==> config.mk <==
export PLATFORM = asap7
export DESIGN_NAME = nonce_tx_arbiter
export DESIGN_NICKNAME = d
export VERILOG_FILES = /design/src/rtl/nonce_hub_pkg.sv /design/src/rtl/nonce_fifo.sv /design/src/rtl/nonce_tx_arbiter.sv
export SDC_FILE = /design/constraint.sdc
export NUM_CORES = 1
export LEC_CHECK = 0
export CAP_MARGIN = 25
export CORE_ASPECT_RATIO = 1.1
export CORE_MARGIN = 2
export CORE_UTILIZATION = 55
export CORNER = BC
export DETAILED_ROUTE_END_ITERATION = 8
export DONT_BUFFER_PORTS = 1
export GPL_TIMING_DRIVEN = 0
export HOLD_SLACK_MARGIN = 15.0
export PLACE_DENSITY = 0.88
export SLEW_MARGIN = 20
export SYNTH_ARGS = -nofsm -noshare
export SYNTH_HDL_FRONTEND = slang
export SYNTH_SLANG_ARGS = --single-unit
==> constraint.sdc <==
# times in ps, capacitances in fF
create_clock -name clk -period 220 [get_ports clk]
set_input_delay 44 -clock clk [delete_from_list [all_inputs] [get_ports clk]]
set_output_delay 44 -clock clk [all_outputs]
set_load 2 [all_outputs]
==> src/rtl/nonce_hub_pkg.sv <==
// Shared definitions for the nonce hub: word width, TX sequencer encoding
// and an elaboration-time log2 helper.
package nonce_hub_pkg;

   localparam int NONCE_W = 32;

   typedef enum logic [1:0] {
      TX_IDLE  = 2'd0,
      TX_GUARD = 2'd1,
      TX_WAIT  = 2'd2
   } tx_state_e;

   function automatic int clog2(input int value);
      int result;
      result = 0;
      while ((32'sd1 <<< result) < value) begin
         result = result + 1;
      end
      return result;
   endfunction

endpackage

==> src/rtl/nonce_fifo.sv <==
// Synchronous FIFO with first-word-fall-through head; flush empties it in
// one cycle and blocks any push or pop issued in that cycle.
module nonce_fifo
   import nonce_hub_pkg::*;
#(
   parameter int WIDTH = NONCE_W,
   parameter int DEPTH = 8
) (
   input  logic                  clk,
   input  logic                  reset_n,
   input  logic                  flush,
   input  logic                  push,
   input  logic [WIDTH-1:0]      din,
   input  logic                  pop,
   output logic [WIDTH-1:0]      dout,
   output logic                  empty,
   output logic                  full,
   output logic [clog2(DEPTH):0] level
);

   localparam int            PW       = clog2(DEPTH);
   localparam int            LW       = PW + 1;
   localparam logic [PW-1:0] PTR_ZERO = PW'(0);
   localparam logic [PW-1:0] PTR_ONE  = PW'(1);
   localparam logic [LW-1:0] LVL_ZERO = LW'(0);
   localparam logic [LW-1:0] LVL_ONE  = LW'(1);
   localparam logic [LW-1:0] LVL_FULL = LW'(DEPTH);

   logic [WIDTH-1:0] mem_r [DEPTH];
   logic [PW-1:0]    wr_ptr_r;
   logic [PW-1:0]    rd_ptr_r;
   logic [LW-1:0]    level_r;
   logic             push_ok_s;
   logic             pop_ok_s;

   assign empty     = (level_r == LVL_ZERO);
   assign full      = (level_r == LVL_FULL);
   assign push_ok_s = push & ~full & ~flush;
   assign pop_ok_s  = pop & ~empty & ~flush;
   assign dout      = mem_r[rd_ptr_r];
   assign level     = level_r;

   // Storage has no reset: the pointers alone define which entries are valid.
   always_ff @(posedge clk) begin
      if (push_ok_s) begin
         mem_r[wr_ptr_r] <= din;
      end
   end

   // Pointer and occupancy tracking.
   always_ff @(posedge clk) begin
      if (!reset_n) begin
         wr_ptr_r <= PTR_ZERO;
         rd_ptr_r <= PTR_ZERO;
         level_r  <= LVL_ZERO;
      end else if (flush) begin
         wr_ptr_r <= PTR_ZERO;
         rd_ptr_r <= PTR_ZERO;
         level_r  <= LVL_ZERO;
      end else begin
         if (push_ok_s) begin
            wr_ptr_r <= wr_ptr_r + PTR_ONE;
         end
         if (pop_ok_s) begin
            rd_ptr_r <= rd_ptr_r + PTR_ONE;
         end
         case ({push_ok_s, pop_ok_s})
            2'b10:   level_r <= level_r + LVL_ONE;
            2'b01:   level_r <= level_r - LVL_ONE;
            default: level_r <= level_r;
         endcase
      end
   end

endmodule

==> src/rtl/nonce_tx_arbiter.sv <==
// Round-robin collector of golden nonces from several miner cores, buffered
// through a FIFO and handed one at a time to the shared serial transmitter.
module nonce_tx_arbiter
   import nonce_hub_pkg::*;
#(
   parameter int SLAVES     = 2,
   parameter int FIFO_DEPTH = 8,
   parameter int CNT_W      = 8
) (
   input  logic                       clk,
   input  logic                       reset_n,
   input  logic [SLAVES-1:0]          new_nonces,
   input  logic [SLAVES*NONCE_W-1:0]  slave_nonces,
   input  logic                       flush,
   input  logic                       serial_busy,
   output logic                       serial_send,
   output logic [NONCE_W-1:0]         golden_nonce,
   output logic [clog2(FIFO_DEPTH):0] fifo_level,
   output logic [CNT_W-1:0]           drop_count,
   output logic                       active
);

   localparam int               SW       = (SLAVES > 1) ? clog2(SLAVES) : 1;
   localparam logic [SW-1:0]    RR_RESET = SW'(SLAVES - 1);
   localparam logic [CNT_W-1:0] CNT_ONE  = CNT_W'(1);
   localparam logic [CNT_W-1:0] CNT_MAX  = {CNT_W{1'b1}};

   logic [NONCE_W-1:0] hold_r [SLAVES];
   logic [SLAVES-1:0]  pending_r;
   logic [SW-1:0]      rr_r;
   logic [CNT_W-1:0]   drop_r;
   tx_state_e          state_r;
   logic               send_r;
   logic [NONCE_W-1:0] golden_r;

   logic [SLAVES-1:0]  capture_s;
   logic [SLAVES-1:0]  grant_mask_s;
   logic [SW-1:0]      grant_idx_s;
   logic               grant_valid_s;
   logic               drop_s;
   logic               fifo_pop_s;
   logic               fifo_empty_s;
   logic               fifo_full_s;
   logic [NONCE_W-1:0] fifo_head_s;

   assign capture_s = new_nonces & ~{SLAVES{flush}};

   // First pending slave searching upward from one past the last grant.
   always_comb begin
      int            idx_i;
      logic [SW-1:0] idx_s;
      logic          hit_s;
      grant_valid_s = 1'b0;
      grant_idx_s   = {SW{1'b0}};
      idx_i         = 0;
      idx_s         = {SW{1'b0}};
      hit_s         = 1'b0;
      for (int k = 1; k <= SLAVES; k++) begin
         idx_i         = (int'(rr_r) + k) % SLAVES;
         idx_s         = SW'(idx_i);
         hit_s         = pending_r[idx_s] & ~grant_valid_s & ~flush & ~fifo_full_s;
         grant_idx_s   = hit_s ? idx_s : grant_idx_s;
         grant_valid_s = grant_valid_s | hit_s;
      end
   end

   // One-hot view of the grant for the pending and drop logic.
   always_comb begin
      grant_mask_s = {SLAVES{1'b0}};
      for (int i = 0; i < SLAVES; i++) begin
         grant_mask_s[i] = grant_valid_s & (grant_idx_s == SW'(i));
      end
   end

   // A pulse on a slave whose word is still waiting (and not leaving now) loses it.
   assign drop_s     = |(capture_s & pending_r & ~grant_mask_s);
   assign fifo_pop_s = (state_r == TX_IDLE) & ~fifo_empty_s & ~serial_busy & ~flush;

   // Capture registers, pending flags, round-robin pointer and drop counter.
   always_ff @(posedge clk) begin
      if (!reset_n) begin
         pending_r <= {SLAVES{1'b0}};
         rr_r      <= RR_RESET;
         drop_r    <= {CNT_W{1'b0}};
         for (int i = 0; i < SLAVES; i++) begin
            hold_r[i] <= {NONCE_W{1'b0}};
         end
      end else begin
         for (int i = 0; i < SLAVES; i++) begin
            if (capture_s[i]) begin
               hold_r[i] <= slave_nonces[i*NONCE_W +: NONCE_W];
            end
         end
         if (flush) begin
            pending_r <= {SLAVES{1'b0}};
         end else begin
            pending_r <= (pending_r & ~grant_mask_s) | capture_s;
         end
         if (grant_valid_s) begin
            rr_r <= grant_idx_s;
         end
         if (drop_s && (drop_r != CNT_MAX)) begin
            drop_r <= drop_r + CNT_ONE;
         end
      end
   end

   // TX sequencer; GUARD covers the transmitter's latency in raising busy.
   always_ff @(posedge clk) begin
      if (!reset_n) begin
         state_r  <= TX_IDLE;
         send_r   <= 1'b0;
         golden_r <= {NONCE_W{1'b0}};
      end else begin
         case (state_r)
            TX_IDLE: begin
               if (fifo_pop_s) begin
                  golden_r <= fifo_head_s;
                  send_r   <= 1'b1;
                  state_r  <= TX_GUARD;
               end else begin
                  send_r   <= 1'b0;
               end
            end
            TX_GUARD: begin
               send_r  <= 1'b0;
               state_r <= TX_WAIT;
            end
            TX_WAIT: begin
               send_r <= 1'b0;
               if (!serial_busy) begin
                  state_r <= TX_IDLE;
               end
            end
            default: begin
               send_r  <= 1'b0;
               state_r <= TX_IDLE;
            end
         endcase
      end
   end

   nonce_fifo #(
      .WIDTH (NONCE_W),
      .DEPTH (FIFO_DEPTH)
   ) u_fifo (
      .clk     (clk),
      .reset_n (reset_n),
      .flush   (flush),
      .push    (grant_valid_s),
      .din     (hold_r[grant_idx_s]),
      .pop     (fifo_pop_s),
      .dout    (fifo_head_s),
      .empty   (fifo_empty_s),
      .full    (fifo_full_s),
      .level   (fifo_level)
   );

   assign serial_send  = send_r;
   assign golden_nonce = golden_r;
   assign drop_count   = drop_r;
   assign active       = ~fifo_empty_s | (|pending_r) | (state_r != TX_IDLE);

endmodule

Word level (Yosys, flattened, before mapping)
Memories as Yosys holds them, arrays and structs flattened. A register that Yosys moved wholly into a read port is not among the register bits. Cells that the tools add are included.

Register bits: 24. RAM bits: 320. Bits of input ports: 70. Output and inout port bits: 46. Logic and storage cells: 94. Memories kept: 2.

Add/sub/neg operators: 7. $lt $le $gt $ge: 2. Equal/unequal tests: 8. Muxes and demuxes: 22. Bitwise logic cells: 33. Reductions and logical operators: 12.

Memories: u_fifo.mem_r (depth 8, width 32, rd ports 1, clocked after Yosys merged registers in 1, write ports 1, line nonce_fifo.sv:29) `logic [WIDTH-1:0] mem_r [DEPTH];`; hold_r (depth 2, width 32, rd ports 1, clocked after Yosys merged registers in 0, write ports 2, line nonce_tx_arbiter.sv:28) `logic [NONCE_W-1:0] hold_r [SLAVES];`.

Operators with widths (count): $mux 32 (2); $mux 1 (16); $and 1x1->1 (14); $add 8x1->8 const B (1); $and 2x2->2 (4); $ne 8x8->1 const B (1); $pmux 4 s2 (1); $not 1->1 (7); $add 3x1->3 const B (2); $pmux 2 s3 (1); $reduce_and 2->1 (3); $reduce_or 2->1 (3); $or 1x1->1 (5); $add 4x1->4 const B (1); $eq 2x1->1 const B (2); $eq 2x2->1 const B (2); $eq 4x4->1 const B (1); $logic_not 4->1 (1); $lt 1x2->1 const B (2); $mux 2 (2); $not 2->2 (2); $reduce_bool 2->1 (2); $sub 4x1->4 const B (1); $add 1x1->1 const B (2); other kinds (6) (6).

Logic depth before layout (Yosys ltp)
Gate-level depths: netlist (run 1).

Depth in word-level cells: 16. Gate-level depth with buffers: 10. Depth with buffers taken out: 8.

By module
A second synthesis (run 1) with hierarchy kept.

Cell total of the unflattened synthesis: 1914. Area, all modules: 249.857 um^2.

By module, submodules not included: nonce_fifo (instances 1, cells each 1400, area each 183.810 um^2, seq. area each 78.440 um^2); nonce_tx_arbiter (instances 1, cells each 514, area each 66.047 um^2, seq. area each 32.076 um^2).

Least setup slack after synthesis (run 1)
Ideal clock, no wire load.

Path type: reg2reg. Start point: reg u_fifo.level_r[2], in the netlist u_fifo.level[2]. End point: reg drop_r[0], in the netlist drop_count[0]. Library setup time: 15.2 ps. Data arrival time: 209.7 ps. Required time: 204.8 ps. Setup slack: -4.8 ps. Cell stages (with the launch flop): 7. Buffers on the path: 1. Clock period less this slack: 224.8 ps. Cells stage by stage: DFFHQNx1 AND3x4 AOI211x1 OA33x2 BUFx4f OAI21x1 OA211x2.

Longest elaborated chain between the ends: 14. Elaborated cells between the ends (all ways): 17. Those cells by class: eq/ne: 1; mux: 2; bitwise: 12; reduce/logical: 2.

Ends and longest elaborated chain: start: declaration (line nonce_fifo.sv:32) `logic [LW-1:0] level_r;`; start signal: assignment (line nonce_fifo.sv:68) `2'b10: level_r <= level_r + LVL_ONE;`; start signal: assignment (line nonce_fifo.sv:69) `2'b01: level_r <= level_r - LVL_ONE;`; start signal: assignment (line nonce_fifo.sv:70) `default: level_r <= level_r;`; $eq 4x4->1 (*) (line nonce_fifo.sv:37) `assign full = (level_r == LVL_FULL);`; $not 1->1 (*) (line nonce_tx_arbiter.sv:61) `hit_s = pending_r[idx_s] & ~grant_valid_s & ~flush & ~fifo_full_s;`; $and 1x1->1 (line nonce_tx_arbiter.sv:61); $not 1->1 (line nonce_tx_arbiter.sv:61); $and 1x1->1 (3 in a row) (line nonce_tx_arbiter.sv:61); $mux 1 (line nonce_tx_arbiter.sv:62) `grant_idx_s = hit_s ? idx_s : grant_idx_s;`; $not 1->1 (line nonce_tx_arbiter.sv:71) `grant_mask_s[i] = grant_valid_s & (grant_idx_s == SW'(i));`; $and 1x1->1 (line nonce_tx_arbiter.sv:71); $not 2->2 (*) (line nonce_tx_arbiter.sv:76) `assign drop_s = |(capture_s & pending_r & ~grant_mask_s);`; $and 2x2->2 (*) (line nonce_tx_arbiter.sv:76); $reduce_or 2->1 (*) (line nonce_tx_arbiter.sv:76); $logic_and 1x1->1 (*) (line nonce_tx_arbiter.sv:102) `if (drop_s && (drop_r != CNT_MAX)) begin`; end signal: assignment (line nonce_tx_arbiter.sv:84) `drop_r <= {CNT_W{1'b0}};`; end signal: assignment (line nonce_tx_arbiter.sv:103) `drop_r <= drop_r + CNT_ONE;`; end: declaration (line nonce_tx_arbiter.sv:31) `logic [CNT_W-1:0] drop_r;`.

Every way passes the cells marked *; elsewhere a longest branch is shown, timed or not. A chain may end at the register's enable or synchronous reset.

Worst setup path after layout (run 1)
Start point: reg u_fifo.level_r[1], in the netlist u_fifo.level[1]. End point: mem u_fifo.mem_r[6][1] (netlist bit).

Longest elaborated chain between the ends: 12. Elaborated cells between the ends (all ways): 15. Those cells by class: eq/ne: 1; mux: 4; bitwise: 9; memory: 1.

Ends and longest elaborated chain: $eq 4x4->1 (*) (line nonce_fifo.sv:37); $not 1->1 (*) (line nonce_fifo.sv:38, nonce_tx_arbiter.sv:61); $and 1x1->1 (line nonce_tx_arbiter.sv:61); $not 1->1 (line nonce_tx_arbiter.sv:61); $and 1x1->1 (3 in a row) (line nonce_tx_arbiter.sv:61); $or 1x1->1 (line nonce_tx_arbiter.sv:63) `grant_valid_s = grant_valid_s | hit_s;`; $and 1x1->1 (2 in a row) (line nonce_fifo.sv:38) `assign push_ok_s = push & ~full & ~flush;`; $mux 1 (line nonce_fifo.sv:45) `if (push_ok_s) begin`; $mux 1 (not written as such) (line nonce_fifo.sv:46) `mem_r[wr_ptr_r] <= din;`; end: declaration (line nonce_fifo.sv:29).

Marks and branches as above.

==> out/qor.yml, run 1 <==
setup_viol: 268
area_growth_pct: 18.34
vias_per_cell: 8.089
critPathMaxFanout: 8
track_usage: 0.1188
io_pins: 116
hold_viol: 0
final.period_utilization: 1.109
vias: 19406
grt_pass1_vias: 17309
relSlewSlack: 0.7447
cp.required_ps: 274
syn_nets: 1977
p_leak_nw: 218.5
wl_per_cell_um: 2.886
io_buffers: 0
initial_core_util: 0.5616
finalNetCount: 2298
crit_chain: "BUFx6f > AND3x4 > AO221x1 > BUFx6f > OR4x2 > BUFx6f > AND2x4 > AOI21x1"
critPathBufInv: 3
worstSetupStartpointType: "register"
globalplace.congestion: 0.6021
die_x_um: 24.19
die_area_um2: 634.1
placed_area_um2: 251.4
clock_skew_ps: 8.123
final_util: 0.6646
final_antenna_net_count: 0
pwr_density_cell_nw_per_um2: 19060
cp-end-kind: "register"
drv_slew: 0
numCtsBuffers: 19
path_class: "reg -> reg"
cts-root-buf: "BUFx8"
rows: 81
status: "finished with violations"
grt_max_degree: 26
period_needed_ps: 243.9
drive_above_1_share: 0.4265
synth.distinct_cells: 32
reg2reg_from: "u_fifo.level[1]$_SDFFE_PP0P_"
worstMarginPinSlew_ps: 81.68
rsz0062_at_grt: "yes"
coreArea_um2: 439.3
drt_iter0_drc: 524
hold_path.class: "in -> reg"
cts.sinks: 376
worst-r2r-cell-count: 8
fin_ws_ps: -23.91
routed_wl_um: 6924
clkSlewWorstSetupHoldPaths_ps: 18
clk_latency_ps: 70
max_cap_violations: 0
violations: "setup timing"
synth-seq-cells: 376
clockBufferDepth: 3
synthesis.instances: 1906
final_cell_area_um2: 292.0
drc: 0
yosys_warnings: 1
irDropWorstVdd_mv: 9.877
grt_pass1_wl_um: 9627
die_y_um: 26.21
synth_top_area_cell: "DFFHQNx1"
slowest_delay_ps: 49
power.total_mw: 5.564
insertedDiodeCount: 0
post-dp-hpwl_um: 4087
synth_top_area_share: 0.4444
min_from: "serial_busy"
rrSetupSlack_ps: -24
first_pass_iters: 5
netlist_area_um2: 246.7
seq_area_frac_synth: 0.4444
critical_path_arrival_ps: 298
tritoncts: "done"
path_delay_family: "simple AND/OR/NAND/NOR gates"
overflow: 0
fmax_mhz: 4100
htree_levels: 1
syn_avg_cell_area_um2: 0.1294
cpMostUsedCell: "BUFx6f"
holdPathEnd: "u_fifo.level[3]$_SDFFE_PP0P_"
r2r_end: "u_fifo.mem_r[6][1]$_DFFE_PP_"
synth_area_leaders: "DFFHQNx1 (44%), AOI21x1 (7.8%), OA211x2 (6.4%)"
whs_path_depth: 5
cp_slowest_cell: "DFFHQNx2"
[worst reg2reg max path, stage by stage (launching register included)]
cell and delay (ps):
DFFHQNx2 49, BUFx6f 17, AND3x4 20, AO221x1 26, BUFx6f 17, OR4x2 49
BUFx6f 25, AND2x4 19, AOI21x1 8
[cell families (layout without fill, tap and decap cells)]
kind of cell | Yosys count | count (layout) | synth area share
flip-flops | 376 | 376 | 0.4444
AO/OA/AOI/OAI | 543 | 543 | 0.2518
adder cells (fa/ha/maj) | 1 | 1 | 0.0008274
buffers and inverters | 424 | 754 | 0.09804
AND/OR/NAND/NOR | 557 | 558 | 0.2016
XOR/XNOR | 5 | 5 | 0.003250
[power by group]
group | internal (mW) | switching (mW)
clock | 0.916 | 0.888
combinational | 0.461 | 0.396
sequential | 2.80 | 0.101
total | 4.18 | 1.39
[metal layers]
metal,wire [um],GRT usage,up-vias,share of wire
M7,0,0,-,0
M6,0,0,0,0
M5,300,0.03138,0,0.043
M4,920,0.03241,295,0.13
M3,3653,0.2710,1777,0.53
M2,2050,0.2380,10423,0.30
M1,-,-,6911,-
[synth_stat cells]
library cell	number
NOR3x1	2
INVx2	1
OR5x1	1
OA21x2	1
NOR2x1	7
NAND2x2	1
OAI21x1	107
OA211x2	135
NAND2x1	137
AND2x2	174
AND3x4	1
AND4x1	7
AO221x1	1
AO32x1	32
AOI221x1	2
AND3x1	74
AOI211x1	1
XNOR2x2	5
BUFx2	135
AO21x1	67
AO22x1	32
FAx1	1
AOI21x1	164
OR2x2	102
OA33x2	1
BUFx4f	1
DFFHQNx1	376
OR4x1	37
AND5x1	1
OR3x1	13
BUFx3	37
INVx1	250
[cell type report]
class                           count  area [um^2]
Multi-Input combinational cell   1107        117.9
Inverter                          251        11.01
Clock buffer                       31        7.348
Timing Repair Buffer              310        24.38
Tap cell                          162        4.724
Fill cell                        1701        147.4
Sequential cell                   376        109.7
Buffer                            162        16.91
[cell usage in the layout (no fill, tap or decap), types with 10 or more instances in the layout]
cell,n
DFFHQNx1,374
BUFx2,360
INVx1,249
AOI21x1,164
NAND2x1,136
OA211x2,135
OAI21x1,107
OR2x2,102
AND2x2,98
AND2x4,76
AND3x1,74
BUFx6f,71
AO21x1,49
BUFx3,34
OR4x1,34
AO32x1,32
AO22x1,32
AO21x2,18
BUFx16f,16
BUFx4f,10
OR3x1,10
[state kept, by name, indices dropped and copies added (netlist names), 3 cells and up]
signal / count
golden_nonce: 32
u_fifo.level: 4
u_fifo.mem_r: 256
u_fifo.wr_ptr_r: 3
drop_count: 8
hold_r: 64
u_fifo.rd_ptr_r: 3
[worst max-delay path by stage]
| stage | start | to | slack, ps | cells after the start |
|---|---|---|---|---|
| after floorplan | u_fifo.level[2]$_SDFFE_PP0P_ | u_fifo.mem_r[7][10]$_DFFE_PP_ | 0.9 | 7 |
| after global placement | u_fifo.level[2]$_SDFFE_PP0P_ | u_fifo.mem_r[6][11]$_DFFE_PP_ | -32 | 7 |
| after detailed placement | u_fifo.level[2]$_SDFFE_PP0P_ | u_fifo.mem_r[6][11]$_DFFE_PP_ | -34 | 7 |
| after CTS | u_fifo.level[1]$_SDFFE_PP0P_ | active | -15 | 3 |
| after global routing | u_fifo.level[1]$_SDFFE_PP0P_ | u_fifo.mem_r[6][1]$_DFFE_PP_ | -26 | 8 |
| final | u_fifo.level[1]$_SDFFE_PP0P_ | u_fifo.mem_r[6][1]$_DFFE_PP_ | -24 | 8 |
[timing repair]
item                                    CTS  global route
setup buffers                            10            14
hold endpoints to repair                 74             1
gates cloned                              7            10
pin swaps                                 8            81
gates resized for setup                 163           160
hold buffers                            269             1
endpoints found under the setup margin  268           261
[through the flow]
stage | setup WS (ps) | TNS, ps | hold WS (ps) | instances
after floorplan | 0.9186 | 0 | 37.35 | 1906
after global placement | -31.73 | -6437 | 38.31 | 2068
after detailed placement | -33.70 | -6832 | 39.16 | 2068
after CTS | -15.14 | -827.6 | 15.07 | 2384
after global routing | -25.61 | -4214 | 20.36 | 2399
final | -23.91 | -3990 | 22.07 | 2399
Note: power is estimated with default switching activity, not from simulation.
==> run 2, diff against run 1 <==
--- a/config.mk
+++ b/config.mk
@@ -6,7 +6,7 @@
 export NUM_CORES = 1
 export LEC_CHECK = 0
 export CAP_MARGIN = 25
-export CORE_ASPECT_RATIO = 1.1
+export CORE_ASPECT_RATIO = 0.6
 export CORE_MARGIN = 2
 export CORE_UTILIZATION = 55
 export CORNER = BC
==> run 2 against run 1 <==
Effect of this change: the run still ends with setup timing unresolved; combinational power grew 1%; design area shrank 1.2%; first-iteration DRC count shrank 24%; clock-buffer cell count shrank 2; sequential share of layout area grew 0.44 points; critical path type unchanged; largest cell class unchanged; highest routed layer is now M6.
==> out/qor.yml, run 2 (synthesis gave the netlist of run 1 again) <==
status: "finished with violations"  # unchanged
violations: "setup timing"  # unchanged
grt_util_m3: 0.2226  # was 0.2710
worstMarginPinSlew_ps: 67.03  # was 81.68 ps
coreArea_um2: 441.8  # was 439.3 um^2
critical_path_arrival_ps: 287  # was 298 ps
path_class: "reg -> reg"  # unchanged
die_area_um2: 639.5  # was 634.1 um^2
final_antenna_net_count: 0  # unchanged
setup_viol: 179  # was 268
placed_area_um2: 251.1  # was 251.4 um^2
clkSlewWorstSetupHoldPaths_ps: 18  # about the same
largest_reg_flops: 256  # unchanged
drv_slew: 0  # unchanged
tritoncts: "done"  # unchanged
cp.required_ps: 274  # about the same
dp_slack_ps: -26.17  # was -33.70 ps
multi_input_area_um2: 114.8  # was 117.9 um^2
drt_iter0_drc: 398  # was 524
rows: 60  # was 81
clk_latency_ps: 72  # was 70 ps
use_m4: 0.05417  # was 0.03241
num-fill-cells: 1890  # was 1701
track_usage: 0.1166  # was 0.1188
layout_commonest_cell: "DFFHQNx1"  # unchanged
drive_above_1_share: 0.4256  # was 0.4265
htree_levels: 1  # unchanged
cts-root-buf: "BUFx8"  # unchanged
globalplace.congestion: 0.6054  # was 0.6021
area_growth_pct: 16.97  # was 18.34%
final_cell_mix: "DFFHQNx1 (374), BUFx2 (361), INVx1 (249)"  # was DFFHQNx1 (374), BUFx2 (360), INVx1 (249)
io_pins: 116  # unchanged
worstSetupStartpointType: "register"  # unchanged
clock_skew_ps: 10.45  # was 8.123 ps
final.period_utilization: 1.061  # was 1.109
pwr_density_cell_nw_per_um2: 19230  # was 19060 nW/um^2
top_register: "u_fifo.mem_r"  # unchanged
p_leak_nw: 212.7  # was 218.5 nW
clockBufferDepth: 3  # unchanged
final_cell_area_um2: 288.6  # was 292.0 um^2
relSlewSlack: 0.7905  # was 0.7447
whs_ps: 19.35  # was 22.07 ps
grt_max_degree: 29  # was 26
period_needed_ps: 233.4  # was 243.9 ps
vias_per_cell: 8.019  # was 8.089
grtUsagem2: 0.2689  # was 0.2380
first_pass_iters: 4  # was 5
grt.busiest_layer: "M2"  # was M3
io_buffers: 0  # unchanged
max_cap_violations: 0  # unchanged
finalNetCount: 2305  # was 2298
routed_wl_um: 6624  # was 6924 um
critPathMaxFanout: 8  # unchanged
wl_per_cell_um: 2.763  # was 2.886 um
irDropWorstVdd_mv: 14.28  # was 9.877 mV
rsz0062_at_grt: "yes"  # unchanged
post-dp-hpwl_um: 4409  # was 4087 um
final_util: 0.6532  # was 0.6646
fin_ws_ps: -13.36  # was -23.91 ps
hold_path.class: "in -> reg"  # unchanged
insertedDiodeCount: 0  # unchanged
initial_core_util: 0.5584  # was 0.5616
seq_area_um2: 109.7  # unchanged
grt_pass1_vias: 17024  # was 17309
drc: 0  # unchanged
tns_ps: -874.3  # was -3990 ps
cts.sinks: 376  # unchanged
die_y_um: 20.41  # was 26.21 um
overflow: 0  # unchanged
numCtsBuffers: 18  # was 19
hold_viol: 0  # unchanged
vias: 19221  # was 19406
die_x_um: 31.34  # was 24.19 um
fmax_mhz: 4285  # was 4100 MHz
grt_pass1_wl_um: 9480  # was 9627 um
cp-end-kind: "register"  # unchanged
run 2: cell types whose count changed in the layout (fill, tap and decap cells not counted), sizes merged:
cell  before  now
BUF      503  509
INV      251  254
run 2: final timing paths:
| check | startpoint | end | slack (ps) | cells past startpoint |
|---|---|---|---|---|
| worst max-delay path | u_fifo.level[0]$_SDFFE_PP0P_ | u_fifo.mem_r[6][11]$_DFFE_PP_ | -13 | 9 |
| worst min-delay path | reset_n | u_fifo.level[2]$_SDFFE_PP0P_ | 19 | 4 |
| worst max register to register | u_fifo.level[0]$_SDFFE_PP0P_ | u_fifo.mem_r[6][11]$_DFFE_PP_ | -13 | 9 |
| worst min register to register | drop_count[7]$_SDFFE_PN0P_ | drop_count[7]$_SDFFE_PN0P_ | 39 | 1 |
run 2: final cells by class:
cell class / count / share of cell area
timing repair buffer: 309 / 0.08362
multi-input combinational: 1107 / 0.3977
clock buffer: 29 / 0.02460
sequential: 376 / 0.3800
clock inverter: 3 / 0.0009094
inverter: 251 / 0.03814
buffer: 171 / 0.05977
tap: 151 / 0.01526
run 2: layer usage:
layer	share of wire	vias to the layer above	routed length, um
M1	-	6926	-
M6	0.00091	0	6
M2	0.33	10259	2201
M4	0.18	209	1179
M3	0.45	1815	2975
M7	0	-	0
M5	0.039	12	261
run 2: critical path, stage by stage, from the launching register on:
cell,delay [ps]
DFFHQNx1,48
AND3x4,26
AOI211x1,20
BUFx6f,22
BUFx6f,16
BUFx12f,12
AND3x1,14
AO21x2,22
BUFx6f,18
AOI21x1,9
run 2: through the flow:
step	std cells	power [mW]
after CTS	2371	5.472
final	2397	5.550
after detailed placement	2057	3.673
after floorplan	1906	3.586
after global routing	2397	5.635
after global placement	2057	3.656
run 2: repair_timing:
item | CTS | global route
pin swaps | 4 | 108
endpoints found under the hold margin | 73 | 0
setup buffers | 11 | 16
hold buffers | 271 | 0
gates resized for setup | 41 | 180
gates cloned | 1 | 12
endpoints found under the setup margin | 256 | 261
run 2: report_power, final:
part	switching [mW]	internal (mW)	total [mW]	leakage (nW)
Sequential	0.0992	2.80	2.90	52.7
Clock	0.898	0.890	1.79	7.07
Combinational	0.398	0.468	0.867	153
